`src/rtl/card_draw_scheduler.sv`:
```
// card_draw_scheduler: shares one deck between the player and dealer hands, runs the opening deal and arbitrates hits
module card_draw_scheduler #(
    parameter int CARD_W         = 4,
    parameter int MAX_CARDS      = 5,
    parameter int TIMEOUT_CYCLES = 16
) (
    input  logic              i_clk,
    input  logic              i_reset,
    input  logic              i_startDeal,
    input  logic              i_clear,
    input  logic              i_playerReq,
    input  logic              i_dealerReq,
    output logic              o_deckReq,
    input  logic              i_deckValid,
    input  logic [CARD_W-1:0] i_deckCard,
    output logic [CARD_W-1:0] o_card,
    output logic              o_playerLoad,
    output logic              o_dealerLoad,
    output logic              o_playerAck,
    output logic              o_dealerAck,
    output logic [2:0]        o_playerCount,
    output logic [2:0]        o_dealerCount,
    output logic              o_busy,
    output logic              o_dealDone,
    output logic              o_error
);
    localparam int TW = TIMEOUT_CYCLES > 1 ? $clog2(TIMEOUT_CYCLES) : 1;

    typedef enum logic [1:0] {S_IDLE, S_ISSUE, S_WAIT, S_DELIVER} state_t;

    state_t        state, stateNext;
    logic [TW-1:0] timer;
    logic [1:0]    dealIdx;
    logic          dealMode, target, rrPtr, refAckP, refAckD;
    logic          pReq, dReq, winner, winnerFull, timedOut;
    logic          doClear, doStart, doGrant, doRefuse;

    // a refusal ack is registered, so mask that side for the ack cycle to avoid a second refusal
    assign pReq       = i_playerReq & ~refAckP;
    assign dReq       = i_dealerReq & ~refAckD;
    assign winner     = (pReq & dReq) ? rrPtr : dReq;
    assign winnerFull = winner ? (o_dealerCount == 3'(MAX_CARDS)) : (o_playerCount == 3'(MAX_CARDS));
    assign timedOut   = timer == TW'(TIMEOUT_CYCLES - 1);
    assign o_busy     = state != S_IDLE;

    // state register
    always_ff @(posedge i_clk or posedge i_reset) begin
        if (i_reset) state <= S_IDLE;
        else         state <= stateNext;
    end

    // next-state decode and strobe outputs
    always_comb begin
        stateNext    = state;
        o_deckReq    = 1'b0;
        o_playerLoad = 1'b0;
        o_dealerLoad = 1'b0;
        o_playerAck  = refAckP;
        o_dealerAck  = refAckD;
        doClear      = 1'b0;
        doStart      = 1'b0;
        doGrant      = 1'b0;
        doRefuse     = 1'b0;
        case (state)
            S_IDLE: begin
                if (i_clear) doClear = 1'b1;
                else if (i_startDeal) begin
                    doStart   = 1'b1;
                    stateNext = S_ISSUE;
                end else if (pReq | dReq) begin
                    doRefuse  = winnerFull;
                    doGrant   = ~winnerFull;
                    stateNext = winnerFull ? S_IDLE : S_ISSUE;
                end
            end
            S_ISSUE: begin
                o_deckReq = 1'b1;
                stateNext = S_WAIT;
            end
            S_WAIT: begin
                if (i_deckValid) stateNext = S_DELIVER;
                else if (timedOut) begin
                    o_playerAck = ~dealMode & ~target;
                    o_dealerAck = ~dealMode & target;
                    stateNext   = S_IDLE;
                end
            end
            S_DELIVER: begin
                o_playerLoad = ~target;
                o_dealerLoad = target;
                o_playerAck  = ~dealMode & ~target;
                o_dealerAck  = ~dealMode & target;
                stateNext    = (dealMode && dealIdx != 2'd3) ? S_ISSUE : S_IDLE;
            end
            default: stateNext = S_IDLE;
        endcase
    end

    // counts, card latch, deal sequencing, arbitration pointer and timeout tracking
    always_ff @(posedge i_clk or posedge i_reset) begin
        if (i_reset) begin
            timer         <= '0;
            dealIdx       <= 2'd0;
            dealMode      <= 1'b0;
            target        <= 1'b0;
            rrPtr         <= 1'b0;
            refAckP       <= 1'b0;
            refAckD       <= 1'b0;
            o_card        <= '0;
            o_playerCount <= 3'd0;
            o_dealerCount <= 3'd0;
            o_dealDone    <= 1'b0;
            o_error       <= 1'b0;
        end else begin
            o_dealDone <= state == S_DELIVER && dealMode && dealIdx == 2'd3;
            refAckP    <= doRefuse & ~winner;
            refAckD    <= doRefuse & winner;
            if (doClear) begin
                o_playerCount <= 3'd0;
                o_dealerCount <= 3'd0;
                o_error       <= 1'b0;
            end
            if (doStart) begin
                o_playerCount <= 3'd0;
                o_dealerCount <= 3'd0;
                dealMode      <= 1'b1;
                dealIdx       <= 2'd0;
                target        <= 1'b0;
            end
            if (doGrant) begin
                dealMode <= 1'b0;
                target   <= winner;
                rrPtr    <= ~winner;
            end
            if (state == S_ISSUE) timer <= '0;
            if (state == S_WAIT) begin
                if (i_deckValid) o_card <= i_deckCard;
                else if (timedOut) begin
                    o_error  <= 1'b1;
                    dealMode <= 1'b0;
                end else timer <= timer + 1'b1;
            end
            if (state == S_DELIVER) begin
                if (target) o_dealerCount <= o_dealerCount + 3'(o_dealerCount != 3'(MAX_CARDS));
                else        o_playerCount <= o_playerCount + 3'(o_playerCount != 3'(MAX_CARDS));
                if (dealMode && dealIdx != 2'd3) begin
                    dealIdx <= dealIdx + 2'd1;
                    target  <= ~target;
                end else dealMode <= 1'b0;
            end
        end
    end
endmodule

```
`config.mk`:
```
export PLATFORM = ihp-sg13g2
export DESIGN_NAME = card_draw_scheduler
export DESIGN_NICKNAME = d
export VERILOG_FILES = /design/src/rtl/card_draw_scheduler.sv
export SDC_FILE = /design/constraint.sdc
export NUM_CORES = 1
export LEC_CHECK = 0
export BUFFER_PORTS_ARGS = -buffer_cell sg13g2_buf_4
export CAP_MARGIN = 20
export CELL_PAD_IN_SITES_DETAIL_PLACEMENT = 1
export CELL_PAD_IN_SITES_GLOBAL_PLACEMENT = 1
export CORE_UTILIZATION = 46
export DETAILED_ROUTE_END_ITERATION = 10
export PLACE_DENSITY_LB_ADDON = 0.25
export SETUP_SLACK_MARGIN = 0.15
export SYNTH_ARGS = -nofsm -noshare
export SYNTH_HDL_FRONTEND = slang
export SYNTH_SLANG_ARGS = --single-unit
```
`constraint.sdc`:
```
create_clock -name i_clk -period 1.8 [get_ports i_clk]
set_input_delay 0.18 -clock i_clk [delete_from_list [all_inputs] [get_ports i_clk]]
set_output_delay 0.18 -clock i_clk [all_outputs]
set_load 0.01 [all_outputs]
```
`ihp-sg13g2_excerpts/config.mk`:
```
# Excerpt of ihp-sg13g2/config.mk
# A value set with ?= is a default, which the design's own settings replace.
export DONT_USE_CELLS += \
sg13g2_lgcp_1 \
sg13g2_sighold \
sg13g2_slgcp_1 \
sg13g2_dfrbp_2
export IO_PLACER_V ?= Metal2
export IO_PLACER_H ?= Metal3
export CORE_MARGIN ?= 17.5
export PLACE_DENSITY ?= 0.65
export MIN_ROUTING_LAYER    ?= Metal2
export MAX_ROUTING_LAYER    ?= Metal5
```
`ihp-sg13g2_excerpts/tech.lef`:
```
# Excerpt of ihp-sg13g2/lef/sg13g2_tech.lef
LAYER Metal1
  TYPE ROUTING ;
  DIRECTION HORIZONTAL ;
  PITCH 0.42 ;
  WIDTH 0.16 ;
END Metal1
LAYER Metal2
  TYPE ROUTING ;
  DIRECTION VERTICAL ;
  PITCH 0.48 ;
  WIDTH 0.20 ;
END Metal2
LAYER Metal3
  TYPE ROUTING ;
  DIRECTION HORIZONTAL ;
  PITCH 0.42 ;
  WIDTH 0.20 ;
END Metal3
LAYER Metal4
  TYPE ROUTING ;
  DIRECTION VERTICAL ;
  PITCH 0.48 ;
  WIDTH 0.20 ;
END Metal4
LAYER Metal5
  TYPE ROUTING ;
  DIRECTION HORIZONTAL ;
  PITCH 0.42 ;
  WIDTH 0.20 ;
END Metal5
# Excerpt of ihp-sg13g2/lef/sg13g2_stdcell.lef
SITE CoreSite
  CLASS CORE ;
  SIZE 0.48 BY 3.78 ;
END CoreSite
```
`ihp-sg13g2_excerpts/setRC.tcl`:
```
# Excerpt of ihp-sg13g2/setRC.tcl
# kohm/um and pF/um, for estimates until the routed wires are extracted.
set_layer_rc -layer Metal2 -resistance 2.53519E-03 -capacitance 1.69121E-04
set_layer_rc -layer Metal3 -resistance 1.54329E-03 -capacitance 1.82832E-04
set_layer_rc -layer Metal4 -resistance 6.31424E-04 -capacitance 1.66454E-04
set_layer_rc -layer Metal5 -resistance 6.84051E-04 -capacitance 8.57431E-05
set_wire_rc -signal -resistance 2.07259E-03 -capacitance 1.73072E-04
set_wire_rc -clock -resistance 2.48603E-03 -capacitance 1.44812E-04
```
`ihp-sg13g2_excerpts/cells.lib`:
```
/* Parts of the Liberty data used for synthesis and timing (excerpt, values as in the source).
   Cells: for some kinds of gate, the type with the most instances after synthesis of the first run.
   Some cells of the worst setup path after synthesis of the first run are included. Some of that
   path's arcs have their delay table, in full. Where several tables fit an arc's edges, the slowest
   sets its delay; tables that set no delay on this path are left out. Other cells, attributes and
   tables are omitted. */
/* ihp-sg13g2/lib/sg13g2_stdcell_typ_1p20V_25C.lib */
library (sg13g2_stdcell_typ_1p20V_25C) {
  delay_model : table_lookup;
  capacitive_load_unit (1,pf);
  leakage_power_unit : "1pW";
  time_unit : "1ns";
  voltage_unit : "1V";
  nom_temperature : 25;
  nom_voltage : 1.2;
  operating_conditions (sg13g2_stdcell_typ_1p20V_25C) {
    process : 1;
    temperature : 25;
    voltage : 1.2;
  }
  lu_table_template (TIMING_DELAY_7x7ds1) {
    variable_1 : input_net_transition;
    variable_2 : total_output_net_capacitance;
  }
  cell (sg13g2_a21o_1) {
    area : 12.7008;
    pin (X) {
      direction : "output";
      function : "((A1*A2)+B1)";
      timing () {
        related_pin : "B1";
        timing_sense : positive_unate;
        timing_type : combinational;
        when : "(A1 * !A2)";
        cell_rise (TIMING_DELAY_7x7ds1) {
          index_1 ("0.0186, 0.0966, 0.174, 0.3294, 0.6408, 1.263, 2.5074");
          index_2 ("0.001, 0.0234, 0.039, 0.0648, 0.108, 0.18, 0.3");
          values ( \
            "0.0528939, 0.119182, 0.162454, 0.234033, 0.353477, 0.552233, 0.883901", \
            "0.0869486, 0.154797, 0.198204, 0.269648, 0.389098, 0.588219, 0.919637", \
            "0.1082, 0.178382, 0.221807, 0.293328, 0.412742, 0.611809, 0.94361", \
            "0.137853, 0.21279, 0.256154, 0.327663, 0.447181, 0.64617, 0.977618", \
            "0.178423, 0.263195, 0.306937, 0.377996, 0.497731, 0.696729, 1.02797", \
            "0.22932, 0.331993, 0.376173, 0.446838, 0.56613, 0.765371, 1.09687", \
            "0.294517, 0.42102, 0.470715, 0.5439, 0.663556, 0.86313, 1.19448" \
          );
        }
      }
    }
    pin (A1) {
      direction : "input";
      capacitance : 0.00271758;
      rise_capacitance : 0.00270998;
      fall_capacitance : 0.00272519;
    }
    pin (A2) {
      direction : "input";
      capacitance : 0.00280734;
      rise_capacitance : 0.00285139;
      fall_capacitance : 0.00276328;
    }
    pin (B1) {
      direction : "input";
      capacitance : 0.00263163;
      rise_capacitance : 0.00269596;
      fall_capacitance : 0.00256731;
    }
  }
  cell (sg13g2_a21oi_1) {
    area : 9.072;
    cell_leakage_power : 114.477;
    pin (Y) {
      direction : "output";
      function : "!((A1*A2)+B1)";
    }
    pin (A1) {
      direction : "input";
      capacitance : 0.00301392;
      rise_capacitance : 0.00298592;
      fall_capacitance : 0.00304192;
    }
    pin (A2) {
      direction : "input";
      capacitance : 0.00304949;
      rise_capacitance : 0.00309582;
      fall_capacitance : 0.00300316;
    }
    pin (B1) {
      direction : "input";
      capacitance : 0.00287829;
      rise_capacitance : 0.0029488;
      fall_capacitance : 0.00280779;
    }
  }
  cell (sg13g2_dfrbpq_1) {
    area : 48.9888;
    cell_leakage_power : 510.516;
    pin (Q) {
      direction : "output";
      function : "IQ";
    }
    pin (CLK) {
      direction : "input";
      capacitance : 0.00276968;
      rise_capacitance : 0.00296935;
      fall_capacitance : 0.00253673;
    }
    pin (D) {
      direction : "input";
      capacitance : 0.00141962;
      rise_capacitance : 0.00140953;
      fall_capacitance : 0.00142972;
    }
    pin (RESET_B) {
      direction : "input";
      capacitance : 0.00508666;
      rise_capacitance : 0.00509659;
      fall_capacitance : 0.00507838;
    }
    ff (IQ,IQN) {
      clear : "RESET_B'";
      clocked_on : "CLK";
      next_state : "D";
    }
  }
  cell (sg13g2_nand2b_1) {
    area : 9.072;
    cell_leakage_power : 128.618;
    pin (Y) {
      direction : "output";
      function : "!(!A_N*B)";
    }
    pin (A_N) {
      direction : "input";
      capacitance : 0.00224218;
      rise_capacitance : 0.0022721;
      fall_capacitance : 0.00221226;
    }
    pin (B) {
      direction : "input";
      capacitance : 0.00302537;
      rise_capacitance : 0.00314371;
      fall_capacitance : 0.00290704;
    }
  }
  cell (sg13g2_nor3_1) {
    area : 9.072;
    pin (Y) {
      direction : "output";
      function : "!(A+B+C)";
      timing () {
        related_pin : "C";
        timing_sense : negative_unate;
        timing_type : combinational;
        cell_rise (TIMING_DELAY_7x7ds1) {
          index_1 ("0.0186, 0.0966, 0.174, 0.3294, 0.6408, 1.263, 2.5074");
          index_2 ("0.001, 0.0234, 0.039, 0.0648, 0.108, 0.18, 0.3");
          values ( \
            "0.05497, 0.255903, 0.392517, 0.618077, 0.995398, 1.62475, 2.67217", \
            "0.079928, 0.28532, 0.42247, 0.648649, 1.02742, 1.6559, 2.70405", \
            "0.0963977, 0.315647, 0.452484, 0.678887, 1.0568, 1.68655, 2.73439", \
            "0.11943, 0.375461, 0.516709, 0.74326, 1.12112, 1.75048, 2.79877", \
            "0.152682, 0.473243, 0.633798, 0.873176, 1.25466, 1.88333, 2.93113", \
            "0.200094, 0.611651, 0.809913, 1.09075, 1.50509, 2.14683, 3.19143", \
            "0.268871, 0.802406, 1.05985, 1.41127, 1.91209, 2.6306, 3.7215" \
          );
        }
      }
    }
    pin (A) {
      direction : "input";
      capacitance : 0.00301098;
      rise_capacitance : 0.00297013;
      fall_capacitance : 0.00305182;
    }
    pin (B) {
      direction : "input";
      capacitance : 0.00302226;
      rise_capacitance : 0.00301265;
      fall_capacitance : 0.00303188;
    }
    pin (C) {
      direction : "input";
      capacitance : 0.00289876;
      rise_capacitance : 0.00297618;
      fall_capacitance : 0.00282134;
    }
  }
  cell (sg13g2_o21ai_1) {
    area : 9.072;
    cell_leakage_power : 126.64;
    pin (Y) {
      direction : "output";
      function : "!((A1+A2)*B1)";
    }
    pin (A1) {
      direction : "input";
      capacitance : 0.00337155;
      rise_capacitance : 0.00346418;
      fall_capacitance : 0.00327892;
    }
    pin (A2) {
      direction : "input";
      capacitance : 0.0033406;
      rise_capacitance : 0.00352754;
      fall_capacitance : 0.00315366;
    }
    pin (B1) {
      direction : "input";
      capacitance : 0.00320963;
      rise_capacitance : 0.00329962;
      fall_capacitance : 0.00311964;
    }
  }
}
```
## After elaboration in Yosys (flattened, before gate mapping)

Cells that the tools add are included.

- Add/sub/neg operators: 4
- Equal/unequal tests: 13
- Multiplexer cells: 62
- Bitwise logic cells: 14
- Reduce and logical (&&, ||, !) cells: 7

Operators with widths:

| kind | number |
|---|---|
| two-way mux 1 bit | 39 |
| two-way mux 3 bit | 8 |
| two-way mux 2 bit | 8 |
| two-way mux 4 bit | 4 |
| != test 3 bit (second input constant) | 4 |
| one-hot mux 2 bit (4 select lines) | 1 |
| AND 1 bit | 7 |
| adder 3 x 1 -> 3 bit | 2 |
| equality test 2 bit (second input constant) | 3 |
| equality test 3 bit (second input constant) | 2 |
| NOT 1 bit | 6 |
| adder 4 x 1 -> 4 bit (second input constant) | 1 |
| equality test 4 bit (second input constant) | 1 |
| != test 2 bit (second input constant) | 2 |
| one-hot mux 1 bit (2 select lines) | 2 |
| logical AND 1 bit | 3 |
| AND reduction 3 bit | 1 |
| adder 2 x 1 -> 2 bit (second input constant) | 1 |
| equality test 2 x 1 -> 1 bit (second input constant) | 1 |
| logical NOT 2 bit | 1 |
| AND reduction 2 bit | 1 |
| nonzero test 2 bit | 1 |
| bitwise OR 1 bit | 1 |

- Register bits after elaboration: 25
- Bits of input ports: 11
- Output and inout port bits: 18
- Word-level logic and storage cells: 113

## Logic depth before layout (Yosys ltp)

Gate-level depths: netlist of the first run.

- Depth after elaboration: 16
- Gate-level depth with buffers: 5
- Mapped depth without buffers: 5

## Worst setup path before layout of the first run

No wires, ideal clock.

- Kind: register to output
- Start: register state[1]
- End: output port o_dealerAck
- Data arrival time: 0.842 ns
- Data required time: 1.620 ns
- Setup slack: 0.778 ns
- Stages on the path, launching flop included: 6
- Buffers on the path: 0
- Path through: dfrbpq_1 nor2b_2 nor2b_2 a22oi_1 nor3_1 a21o_1

- Longest elaborated chain between the ends: 2
- Elaborated cells between the ends (all ways): 3

RTL lines:

| what | line | RTL |
|---|---|---|
| start, declared | 31 | `state_t state, stateNext;` |
| start signal, assigned | 49 | `else state <= stateNext;` |
| equality test 2 bit | 64 | `case (state)` |
| one-hot mux 1 bit (2 select lines) (*) | 64 |  |
| end, declared | 20 | `output logic o_dealerAck,` |

Every way passes the cells marked *; elsewhere a longest branch is shown, timed or not.

## Final worst setup path of the first run

Same ends and word-level chain as after synthesis.

## Use of the excerpt's cells after synthesis of the first run

Cells by type:

| cell | number | total area (µm²) |
|---|---|---|
| dfrbpq_1 | 25 | 1224.7 |
| o21ai_1 | 15 | 136.1 |
| nand2b_1 | 11 | 99.8 |
| a21oi_1 | 9 | 81.6 |
| nor3_1 | 7 | 63.5 |
| a21o_1 | 2 | 25.4 |
| other types (16) | 62 | 587.8 |
| all cells | 131 | 2218.9 |

## Worst setup path after synthesis of the first run, arc by arc

No wires, ideal clock.

- Kind: register to output
- Launch clock arrival: 0.0000 ns

Arcs:

| cell | pins | edges | input transition (ns) | fanout | load (pF) | cell delay (ns) |
|---|---|---|---|---|---|---|
| dfrbpq_1 | CLK -> Q | rise -> rise | 0.0000 | 7 | 0.0201 | 0.2028 |
| nor2b_2 | B_N -> Y | rise -> rise | 0.0904 | 4 | 0.0123 | 0.1469 |
| nor2b_2 | B_N -> Y | rise -> rise | 0.0768 | 6 | 0.0180 | 0.1573 |
| a22oi_1 | B1 -> Y | rise -> fall | 0.0923 | 5 | 0.0142 | 0.1250 |
| nor3_1 | C -> Y | fall -> rise | 0.1135 | 1 | 0.0027 | 0.0993 |
| a21o_1 | B1 -> X | rise -> rise | 0.0883 | 1 | 0.0100 | 0.1105 |

- Data arrival time: 0.8418 ns
- Data required time: 1.6200 ns
- Setup slack: 0.7782 ns

==> results.json, run 1 <==
{
  "status": "finished clean",
  "clockRootBuffer": "buf_2",
  "worstSetupStartpointType": "flop",
  "swShare_pct": 26.3,
  "worstSkewPairLatency_ns": 0.21,
  "p_int_w": 0.00130,
  "grt_pass1_wl_um": 7330,
  "final_antenna_net_count": 0,
  "post_drt_wl_per_cell_um": 26.3,
  "hold_violations": 0,
  "ys.warnings.count": 1,
  "die_y_um": 104,
  "pwr-share-comb_pct": 28.4,
  "drive_gt1_share_pct": 20.9,
  "start_util_pct": 47.2,
  "viasPerCell": 5.96,
  "synth_comb_area_leader": "simple AND/OR/NAND/NOR gates",
  "clkTransAtPathRegs_ns": 0.08,
  "worst_pin_slew_ns": 0.256,
  "clkPwrFrac_pct": 10.2,
  "fmax_mhz": 668,
  "cts_inserted_buffers": 5,
  "crit_path_frequent_cell": "nor2b_2",
  "finalCritPeriodShare_pct": 83.2,
  "finalSetupViolCount": 0,
  "reg2reg_to": "dealMode",
  "first_global_vias": 1123,
  "layout.area.seq_um2": 1220,
  "fin_skew_ns": 0.00706,
  "io_buffers": 28,
  "cts_sinks": 25,
  "synth.net_count": 142,
  "min_to": "o_card[1]",
  "setup_tns_ns": 0,
  "synthMuxAreaShare_pct": 4.99,
  "timing.final.crit_period_ns": 1.50,
  "seq_power_share_pct": 61.4,
  "antenna_found_initial": 0,
  "critPathCaptureType": "primary output",
  "ir_drop_uv": 3720,
  "power_density_nw_per_um2": 650,
  "die-area_um2": 10900,
  "fin_nets": 182,
  "die_x_um": 104,
  "postCtsSetupRepairBufs": 0,
  "drcViolationCount": 0,
  "ctsHoldBuffers": 0,
  "holdPathStages": 2,
  "r2r_start": "state[1]",
  "n_antenna_cell": 0,
  "rsz0062_at_grt": "false",
  "worstPathCellList": "nor2b_2 > nor2b_2 > a22oi_1 > nor3_1 > a21o_1 > buf_4",
  "criticalPathCategory": "reg -> out",
  "vias": 1025,
  "ctsResizeCount": 0,
  "slew_viol_final": 0,
  "worstPathMaxFanout": 7,
  "wl_metal2_um": 2690,
  "power.leakage_nw": 120,
  "hpwl_um": 3530,
  "rows": 18,
  "synth_compound_area_share_pct": 12.4,
  "n_fill_cell": 317,
  "r2r_slack_ns": 0.71,
  "setup_ws_ns": 0.303,
  "place_congestion": 0.484,
  "clockBufferDepth": 2,
  "dr_wl_metal3_um": 1800,
  "slowest_delay_ns": 0.26,
  "cts-htree-levels": 2,
  "grt_usage_pct": 6.16,
  "ys_seq_area_share_pct": 55.2,
  "synth-xor-area-share_pct": 0.654,
  "ys_types": 22,
  "synth_seq_cells": 25,
  "first_pass_iters": 3,
  "required_ns": 1.62,
  "drt_iter0_drc": 45,
  "cts_tree": "done",
  "drv_fanout": 0,
  "r2r_cells": 6,
  "arrival_ns": 1.32,
  "switchingPower_w": 0.000466,
  "io_pins": 29,
  "place_ws_ns": 0.499,
  "relSlewSlack_pct": 89.8,
  "hp-class": "in -> reg",
  "netlist_area_um2": 2220,
  "overflow": 0,
  "grt_max_degree": 9,
  "metal4_length_um": 24,
  "cap_violations": 0,
  "wirelength_um": 4520,
  "worst_path_max_delay_cell": "dfrbpq_1",
  "netlist_instances": 131,
  "synth.avg_cell_area_um2": 16.9,
  "coreArea_um2": 4700,
  "worstHoldStart": "i_deckCard[1]",
  "nWellTaps": 0,
  "multi_input_area_um2": 943,
  "yosys.area_share.simple_pct": 24.4,
  "syn_to_final_growth_pct": 22.7
}
## registers in the layout (all words and copies together), names as in the netlist, 2 cells and up
register	flops
timer	4
dealIdx	2
o_dealerCount	3
o_card	4
o_playerCount	3
state	2
## metrics by stage
stage	util (%)	power (W)	cells	instance area (um^2)	hold slack [ns]
2_1_floorplan	-	0.00136	131	2220	0.262
3_3_place_gp	56.3	0.00157	162	2650	0.280
3_5_place_dp	56.3	0.00160	162	2650	0.280
4_1_cts	57.6	0.00178	170	2710	0.159
5_1_grt	57.9	0.00187	172	2720	0.143
6_report	57.9	0.00177	172	2720	0.164
## cells in the mapped netlist
master,number,area share [%]
or2_1,2,0.82
mux2_1,5,4.1
dfrbpq_1,25,55
inv_1,8,2.0
a22oi_1,3,1.5
nor3_1,7,2.9
a21oi_1,9,3.7
a21o_1,2,1.1
nand2b_1,11,4.5
nor2b_2,2,1.1
nor2b_1,8,3.3
and2_1,4,1.6
o21ai_1,15,6.1
buf_1,1,0.33
xnor2_1,1,0.65
nor2_1,8,2.6
nand3b_1,2,1.1
nand2_1,9,2.9
mux2_2,1,0.90
nand3_1,6,2.5
nand4_1,1,0.49
and3_1,1,0.57
## how the worst max path moves through the flow
| stage | start | endpoint | slack [ns] | cells after the start |
|---|---|---|---|---|
| after global placement | state[1] | o_dealerAck | 0.61 | 6 |
| after detailed placement | state[1] | o_dealerAck | 0.50 | 6 |
| final | state[1] | o_dealerAck | 0.30 | 6 |
| after CTS | state[1] | o_dealerAck | 0.24 | 6 |
| after global routing | state[1] | o_dealerAck | 0.18 | 6 |
| after floorplan | state[1] | o_dealerAck | 0.78 | 5 |
## power by group through the flow
stage	sequential, W	clock, W	combinational (W)
after detailed placement	0.00110	0	0.000499
final	0.00109	0.000180	0.000503
after global placement	0.00109	0	0.000476
after global routing	0.00110	0.000205	0.000559
after floorplan	0.00109	0	0.000272
after CTS	0.00109	0.000187	0.000506
## per-layer routing
layer	global-route usage [%]	part of all wire, %
Metal4	0	0.53
Metal5	0	0
Metal2	17.4	60
Metal3	8.42	40
## worst max-delay path: cells and delay by family, from the launching register on
family	cells	cell delay, ns
simple gates	3	0.50
flops	1	0.26
buf+inv	1	0.09
compound gates	2	0.26
## area by class of cell
class | instances | area share (%)
Sequential cell | 25 | 45.0
Multi-Input combinational cell | 97 | 34.6
Clock buffer | 5 | 1.67
Timing Repair Buffer | 34 | 16.5
Clock inverter | 3 | 0.600
Inverter | 8 | 1.60
## cell usage in the layout (no fill, tap or decap), types with 7 or more instances in the layout
cell,n
buf_4,28
dfrbpq_1,25
o21ai_1,15
nand2b_1,11
inv_1,11
nand2_1,9
a21oi_1,9
nor2b_1,8
nor2_1,8
nor3_1,7
## logic make-up (layout without fill, tap and decap cells)
family / after synthesis / after routing
simple gates: 61 / 61
mux: 6 / 6
flops: 25 / 25
xor+xnor: 1 / 1
compound gates: 29 / 29
buf+inv: 9 / 50
Power figures use the tool's default switching activity.
==> run 2: changes to the inputs <==
ABC_AREA = 1   (was not set)
CORE_UTILIZATION = 42   (was 46)
clock period = 1.6 ns   (was 1.8 ns; I/O delays follow)
==> results.json, run 2 <==
{
  "die_y_um": 109,
  "final_antenna_net_count": 0,
  "ctsResizeCount": 0,
  "fin_nets": 195,
  "grt_max_degree": 9,
  "fin_skew_ns": 0.00285,
  "path_delay_family": "simple AND/OR/NAND/NOR gates",
  "nWellTaps": 0,
  "layout_common_cells": "buf_4 (33), inv_1 (28), dfrbpq_1 (25)",
  "syn_to_final_growth_pct": 22.3,
  "yosysTopAreaCell": "dfrbpq_1",
  "die-area_um2": 11800,
  "worstSetupStartpointType": "flop",
  "final_common_cell": "buf_4",
  "holdWs_ns": 0.156,
  "postCtsSetupRepairBufs": 0,
  "power_density_nw_per_um2": 730,
  "cts_inserted_buffers": 5,
  "io_buffers": 28,
  "netlist_instances": 147,
  "worst_path_max_delay_cell": "dfrbpq_1",
  "die_x_um": 109,
  "status": "finished clean",
  "timing.final.crit_period_ns": 1.31,
  "cts_sinks": 25,
  "finalSetupViolCount": 0,
  "dp_cells": 177,
  "ys.warnings.count": 1,
  "ys_types": 22,
  "worstPathMaxFanout": 7,
  "worst_pin_slew_ns": 0.320,
  "rows": 19,
  "clkTransAtPathRegs_ns": 0.05,
  "synth_common_cells": "dfrbpq_1 (25), inv_1 (25), nand2_1 (20)",
  "cts-htree-levels": 2,
  "n_antenna_cell": 0,
  "ctsHoldBuffers": 0,
  "crit_start": "state[1]",
  "grt_pass1_wl_um": 7380,
  "drive_gt1_share_pct": 27.0,
  "hp-class": "in -> reg",
  "worstHoldStart": "i_deckCard[1]",
  "first_pass_iters": 4,
  "stdcell_count": 185,
  "r2r_slack_ns": 0.60,
  "netlist_area_um2": 2290,
  "setup_tns_ns": 0,
  "ir_drop_uv": 3290,
  "r2r_cells": 7,
  "slew_viol_final": 0,
  "fmax_mhz": 761,
  "grt_usage_pct": 5.58,
  "hpwl_um": 3690,
  "ys_seq_area_share_pct": 53.5,
  "start_util_pct": 43.4,
  "drt_iter0_drc": 45,
  "overflow": 0,
  "worstSkewPairLatency_ns": 0.19,
  "synth_seq_cells": 25,
  "antenna_found_initial": 0,
  "metal4_length_um": 29,
  "dr_wl_metal3_um": 1790,
  "viasPerCell": 5.78,
  "cts_tree": "done",
  "wirelength_um": 4480,
  "holdPathStages": 2,
  "first_global_vias": 1158,
  "post_drt_wl_per_cell_um": 24.2,
  "required_ns": 1.44,
  "hold_violations": 0,
  "min_to": "o_card[1]",
  "drcViolationCount": 0,
  "io_pins": 29,
  "clockBufferDepth": 2,
  "synth.avg_cell_area_um2": 15.6,
  "crit_buf_inv": 2,
  "worstPathCellList": "inv_1 > nor3_2 > nand2_1 > nand2_2 > nand3_1 > o21ai_1 > buf_4",
  "slowest_delay_ns": 0.24,
  "criticalPathCategory": "reg -> out",
  "critPathCaptureType": "primary output",
  "drv_fanout": 0,
  "r2r_start": "state[0]",
  "place_congestion": 0.482,
  "cap_violations": 0,
  "yosys-top-cells-area": "dfrbpq_1 (54%), nand2_1 (6.3%), inv_1 (5.9%)",
  "vias": 1069,
  "clockRootBuffer": "buf_4",
  "reg2reg_to": "o_playerCount[2]",
  "rsz0062_at_grt": "false",
  "wl_metal2_um": 2660,
  "coreArea_um2": 5270,
  "power.leakage_nw": 153,
  "synth.net_count": 158,
  "relSlewSlack_pct": 87.3,
  "largestRegisters": "o_card x4, timer x4",
  "arrival_ns": 1.15,
  "synth_top_area_share_pct": 53.5,
  "finalCritPeriodShare_pct": 82.1,
  "synth_ff_type": "dfrbpq_1"
}
==> run 2: worst max path at each step <==
stage | to | cells past startpoint | slack [ns]
finish | o_dealerAck | 7 | 0.29
CTS | o_dealerAck | 7 | 0.27
global route | o_playerAck | 7 | 0.18
floorplan | o_playerCount[2] | 7 | 0.72
global placement | o_dealerAck | 7 | 0.56
detailed placement | o_dealerAck | 7 | 0.50
==> run 2: final cells by class <==
class,instances,area (um^2)
fillers,358,2480
flip-flops and latches,25,1220
multi-input cells,94,905
repair buffers,31,428
inverters,27,151
clock buffers,5,72.6
clock inverters,3,16.3
==> run 2: per-layer routing <==
| metal | GRT usage (%) | share of wire (%) | up-vias |
|---|---|---|---|
| Metal3 | 7.67 | 40 | 12 |
| Metal1 | - | - | 569 |
| Metal4 | 0 | 0.65 | 0 |
| Metal2 | 15.8 | 59 | 488 |
| Metal5 | 0 | 0 | - |
==> run 2: cells by family after synthesis <==
logic type,count (synthesis),synth area share [%]
and+or+nand+nor,65,25.5
buffers and inverters,28,6.90
DFF,25,53.5
AOI/OAI and AO/OA,24,10.2
muxes,5,3.97
==> run 2: power by group <==
part	total (W)	switching (W)	internal, W
logic	0.000586	0.000304	0.000283
clock network	0.000261	0.000140	0.000121
registers	0.00119	0.000101	0.00109
==> run 2: stage by stage <==
step	util [%]	area (um^2)	setup slack, ns	power, W
after floorplan	-	2290	0.723	0.00152
after global placement	51.4	2710	0.563	0.00176
after CTS	53.0	2800	0.274	0.00206
after detailed placement	51.4	2710	0.499	0.00180
final	53.0	2800	0.287	0.00204
after global routing	53.0	2800	0.178	0.00215
